<file path="src/rtl/tx_output_ramp.sv">
// tx_output_ramp: gain ramp FSM plus a 2-stage per-lane gain multiplier; the peak detector exists only with TX_OUTPUT_RAMP_PEAK_EN.
// Until a nonzero ramp_step has been seen after reset, a zero ramp_step acts as RAMP_RESET_STEP.
module tx_output_ramp #(
  parameter int NUMBER_OF_LINE = 8,
  parameter logic [7:0] RAMP_RESET_STEP = 8'd1
) (
  input  logic                         clock,
  input  logic                         reset,
  input  logic                         tx_enable,
  input  logic [7:0]                   ramp_step,
  input  logic [16*NUMBER_OF_LINE-1:0] in_data,
  input  logic                         in_valid,
  output logic [16*NUMBER_OF_LINE-1:0] out_data,
  output logic                         out_valid,
  output logic [1:0]                   ramp_state,
  output logic [8:0]                   gain,
  input  logic                         peak_clear,
  output logic [15:0]                  peak_abs
);
  typedef enum logic [1:0] {MUTED = 2'd0, RAMP_UP = 2'd1, ACTIVE = 2'd2, RAMP_DOWN = 2'd3} state_t;
  state_t r_state;
  logic [8:0] r_gain;
  logic r_fresh;
  logic [7:0] w_step;
  logic [9:0] w_up;
  logic [8:0] w_next;
  always_comb begin
    w_step = (ramp_step == 8'd0 && r_fresh) ? RAMP_RESET_STEP : ramp_step;
    w_up = {1'b0, r_gain} + {2'b00, w_step};
    w_next = tx_enable ? (w_up > 10'd256 ? 9'd256 : w_up[8:0])
                       : (r_gain > {1'b0, w_step} ? r_gain - {1'b0, w_step} : 9'd0);
  end
  // Direction follows tx_enable in every state, so reversals continue from the current gain.
  always_ff @(posedge clock)
    if (reset) begin
      r_state <= MUTED;
      r_gain <= '0;
      r_fresh <= 1'b1;
    end else begin
      r_gain <= w_next;
      r_fresh <= r_fresh && ramp_step == 8'd0;
      r_state <= tx_enable ? (w_next == 9'd256 ? ACTIVE : RAMP_UP) : (w_next == 9'd0 ? MUTED : RAMP_DOWN);
    end
  logic signed [24:0] r_prod [NUMBER_OF_LINE];
  logic r_v1, r_ov;
  logic [16*NUMBER_OF_LINE-1:0] r_out;
  always_ff @(posedge clock)
    if (reset) begin
      r_v1 <= 1'b0;
      r_ov <= 1'b0;
      r_out <= '0;
      for (int k = 0; k < NUMBER_OF_LINE; k++) r_prod[k] <= '0;
    end else begin
      r_v1 <= in_valid;
      r_ov <= r_v1;
      for (int k = 0; k < NUMBER_OF_LINE; k++) begin
        if (in_valid) r_prod[k] <= $signed(in_data[16*k +: 16]) * $signed({1'b0, r_gain});
        if (r_v1) r_out[16*k +: 16] <= r_prod[k][23:8];
      end
    end
  // Product range is [-2^23, 2^23), so the sign bit duplicates bit 23 and the low byte is shifted out.
  logic w_unused_prod;
  always_comb begin
    w_unused_prod = 1'b0;
    for (int k = 0; k < NUMBER_OF_LINE; k++) w_unused_prod = w_unused_prod ^ (^{r_prod[k][24], r_prod[k][7:0]});
  end
  assign out_data = r_out;
  assign out_valid = r_ov;
  assign ramp_state = r_state;
  assign gain = r_gain;
`ifdef TX_OUTPUT_RAMP_PEAK_EN
  logic [15:0] r_peak, w_lmax, w_abs, w_lane;
  always_comb begin
    w_lmax = '0;
    w_abs = '0;
    w_lane = '0;
    for (int k = 0; k < NUMBER_OF_LINE; k++) begin
      w_lane = r_out[16*k +: 16];
      w_abs = w_lane == 16'h8000 ? 16'h7fff : (w_lane[15] ? ~w_lane + 16'd1 : w_lane);
      w_lmax = w_abs > w_lmax ? w_abs : w_lmax;
    end
  end
  always_ff @(posedge clock)
    if (reset) r_peak <= '0;
    else if (peak_clear) r_peak <= r_ov ? w_lmax : 16'd0;
    else if (r_ov && w_lmax > r_peak) r_peak <= w_lmax;
  assign peak_abs = r_peak;
`else
  logic w_unused_clr;
  assign w_unused_clr = peak_clear;
  assign peak_abs = 16'd0;
`endif
endmodule

</file>
<file path="config.mk">
export PLATFORM = asap7
export DESIGN_NAME = tx_output_ramp
export DESIGN_NICKNAME = d
export VERILOG_FILES = /design/src/rtl/tx_output_ramp.sv
export SDC_FILE = /design/constraint.sdc
export NUM_CORES = 2
export LEC_CHECK = 0
export BUFFER_PORTS_ARGS = -buffer_cell BUFx2_ASAP7_75t_R
export CAP_MARGIN = 0
export CELL_PAD_IN_SITES_DETAIL_PLACEMENT = 0
export CELL_PAD_IN_SITES_GLOBAL_PLACEMENT = 2
export CORE_ASPECT_RATIO = 1.5
export CORE_MARGIN = 1.2
export CORE_UTILIZATION = 41
export CORNER = WC
export CTS_BUF_LIST = BUFx8_ASAP7_75t_R
export DETAILED_ROUTE_END_ITERATION = 7
export HOLD_SLACK_MARGIN = 2.0
export PLACE_DENSITY = 0.87
export SLEW_MARGIN = 15
export SYNTH_ARGS = -nofsm -noshare
export SYNTH_HDL_FRONTEND = slang
export SYNTH_SLANG_ARGS = --single-unit
</file>
<file path="constraint.sdc">
# times in ps, capacitances in fF
create_clock -name clock -period 2070 [get_ports clock]
set_clock_uncertainty 20 [all_clocks]
set_input_delay 207 -clock clock [delete_from_list [all_inputs] [get_ports clock]]
set_output_delay 207 -clock clock [all_outputs]
set_load 1 [all_outputs]
</file>
==> flow_metrics.py <==
metrics = {
    "grt": {
        "overflow": 0,
        "grt_pass1_vias": 45800,
        "grt_max_degree": 73,
        "grt_first_pass_wirelength_mm": 25.2,
        "track_usage_pct": 10.3,
    },
    "place": {
        "place_area_um2": 709,
        "place_hpwl_mm": 12.7,
        "post-place-ws_ps": 565,
        "port_buffers": 279,
        "place_congestion": 0.582,
    },
    "synth": {
        "synth.distinct_cells": 51,
        "synth.cell_area_um2": 706,
        "synth.top_cell.area_share_pct": 24.4,
        "syn_inst": 6423,
        "synth_top_area_cell": "FAx1",
        "synth-seq-area-share_pct": 11.2,
        "ys_top_cells_by_area": "FAx1, AND2x2, DFFHQNx1, INVx1, XNOR2x2",
        "synthFlopType": "DFFHQNx1",
        "synthArstFlopShare_pct": 0,
        "synth-seq-cells": 270,
        "avgSynthCellArea_um2": 0.110,
        "ys_warn_count": 1,
    },
    "sta": {
        "finalHoldViolations": 0,
        "layout_min_cycle_time_ps": 1521,
        "postLayoutSetupSlackWorst_ps": 549,
        "worst_slew_pin_slew_ps": 254,
        "finalMaxSlewViolations": 0,
        "finalSetupViolations": 0,
        "grt_setup_unrepaired": "false",
        "min_period_over_period_pct": 73.5,
        "fmax_mhz": 657,
        "slew_headroom_pct": 20.6,
        "tns_ps": 0,
    },
    "clock_tree": {
        "clkSinkCount": 270,
        "ctsResizeCount": 0,
        "postCtsHoldBufs": 0,
        "clockRootBuffer": "BUFx8",
        "cts_made_buffers": 36,
        "cts_buffer_depth": 3,
        "clock_latency_ps": 126,
        "cts_max_level": 2,
        "cts_tree": "built",
        "clk_pin_slew_ps": 22,
        "cts_setup_buffers": 0,
    },
    "die": {
        "die_h_um": 53.2,
        "rows": 187,
        "initial_core_util_pct": 41.4,
        "dieArea_mm2": 0.00193,
        "die_w_um": 36.3,
        "coreArea_mm2": 0.00171,
        "top_level_ports": 297,
    },
    "setup_path": {
        "end_kind": "flip-flop",
        "cpPeakStageDelay_ps": 179,
        "critPathArrivalTime_ps": 1595,
        "cp.buffers_inverters": 7,
        "cp_slowest_cell": "FAx1",
        "r2r-start": "gain[4]",
        "cp_top_family": "adder cells",
        "path_max_fanout": 54,
        "path_cells": "INVx4 -> BUFx5 -> AND2x2 -> FAx1 -> INVx1 -> FAx1 -> INVx1 -> FAx1 -> INVx1 -> FAx1 -> INVx1 -> FAx1 -> XOR2x2 -> INVx1 -> OA21x2 -> OA211x2 -> AO21x1 -> AO31x2 -> OAI21x1 -> AO21x1 -> XNOR2x2 -> OAI22x1",
        "crit_type": "flip-flop to flip-flop",
        "critPathLaunchType": "flip-flop",
        "critPathLaunch": "gain[4]",
        "crit_required_ps": 2144,
    },
    "finish": {
        "stdcell_area_um2": 718,
        "area_growth_pct": 1.69,
        "drive_gt1_share_pct": 39.4,
        "n_antenna_cell": 0,
        "layout_commonest_cell": "INVx1",
        "final_nets": 7287,
        "layout_common_cells": "INVx1, AND2x2, FAx1, NAND2x1, XNOR2x2",
    },
    "detailed_routing": {
        "drt-initial-drc-count": 978,
        "drc": 0,
        "ant_nets": 0,
        "vias": 46800,
        "vias_per_cell": 6.89,
        "dr.pass1.iters": 4,
        "postRouteWirelength_mm": 16.3,
        "wl_per_cell_um": 2.41,
    },
    "power_and_ir_drop": {
        "power.switching_w": 0.000607,
        "intPower_w": 0.000727,
        "power.share.clock_pct": 7.8,
        "vdd_drop_max_mv": 0.528,
        "p_per_area_mw_per_mm2": 1870,
        "leakage_nw": 9030,
        "sw_frac_of_total_pct": 45.2,
        "share_comb_of_total_power_pct": 77.8,
        "seqPwrFrac_pct": 14.4,
    },
    "min_path": {
        "min_from": "r_prod[0][21]",
        "worstHoldPathType": "flip-flop to flip-flop",
    },
    "run_status": {
        "status": "finished clean",
    },
    "job": {
        "max-cap-violations": 0,
    },
}
-- power by group through the flow --
stage | combinational [W] | clock (W) | sequential [W]
2_1_floorplan | 0.000954 | 0 | 0.000195
3_3_place_gp | 0.00104 | 0 | 0.000198
3_5_place_dp | 0.00105 | 0 | 0.000198
4_1_cts | 0.00105 | 0.000108 | 0.000194
5_1_grt | 0.00110 | 0.000112 | 0.000196
6_report | 0.00104 | 0.000105 | 0.000194
-- through the flow --
step / total power (W) / instances / hold WS (ps) / utilization [%]
2_1_floorplan: 0.00115 / 6438 / 54.5 / -
3_3_place_gp: 0.00124 / 6732 / 57.4 / 41.5
3_5_place_dp: 0.00125 / 6732 / 57.2 / 41.5
4_1_cts: 0.00135 / 6794 / 57.5 / 42.1
5_1_grt: 0.00141 / 6794 / 58.0 / 42.1
6_report: 0.00134 / 6794 / 56.9 / 42.1
-- sequential cells by signal, indices dropped and copies added, names as in the netlist --
register	count
gain	9
ramp_state	2
r_fresh	1
r_prod	128
out_valid	1
out_data	128
r_v1	1
-- cell usage after synthesis, types with 7 or more instances --
library cell / instances
AND2x2: 967
AO31x2: 7
OR2x2: 81
XNOR2x2: 379
XNOR2x1: 12
DFFHQNx1: 270
AOI21x1: 18
OA21x2: 85
OA211x2: 181
INVx1: 1663
BUFx2: 497
AO22x2: 9
FAx1: 844
AND4x1: 27
OA31x2: 11
AND3x1: 159
XOR2x2: 177
AO21x1: 83
MAJx2: 174
OR3x1: 49
NAND2x1: 400
AO32x1: 19
OAI21x1: 33
AO22x1: 104
OR4x1: 23
OAI22x1: 9
OA22x2: 12
NOR2x1: 83
-- logic make-up (layout without fill, tap and decap cells) --
group / Yosys count / in the layout / synth area share, %
buffers and inverters: 2164 / 2052 / 15.5
and+or+nand+nor: 1808 / 1808 / 22.7
adders and majority gates: 1018 / 1018 / 27.6
AOI/OAI and AO/OA: 591 / 591 / 10.0
xor gates and xnor gates: 571 / 571 / 13.0
DFF: 270 / 270 / 11.2
other: 1 / 16 / 0.00620
-- worst paths after layout --
kind,endpoint,slack (ps),cells after the start
worst min-delay path,r_prod[0][21],57,1
worst max-delay path,r_prod[0][21],549,22
worst min register to register,r_prod[0][21],57,1
worst max register to register,r_prod[0][21],549,22
-- cell type report --
type	instances	area [um2]
Fill cell	9322	989
Inverter	1665	73.4
Tap cell	468	13.6
Tie cell	16	0.700
Clock buffer	43	7.52
Timing Repair Buffer	325	24.5
Multi-Input combinational cell	3988	518
Sequential cell	270	78.8
Clock inverter	19	1.60
-- layer usage --
layer  up-vias  global-route usage, %  routed length [um]
M2       27800                   22.5                5770
M7           -                      0                   0
M1       16700                      -                   -
M6           0                      0                   0
M3        2091                   22.8                8620
M5           0                   1.47                 341
M4         204                   3.00                1610
Power figures use the tool's default switching activity.
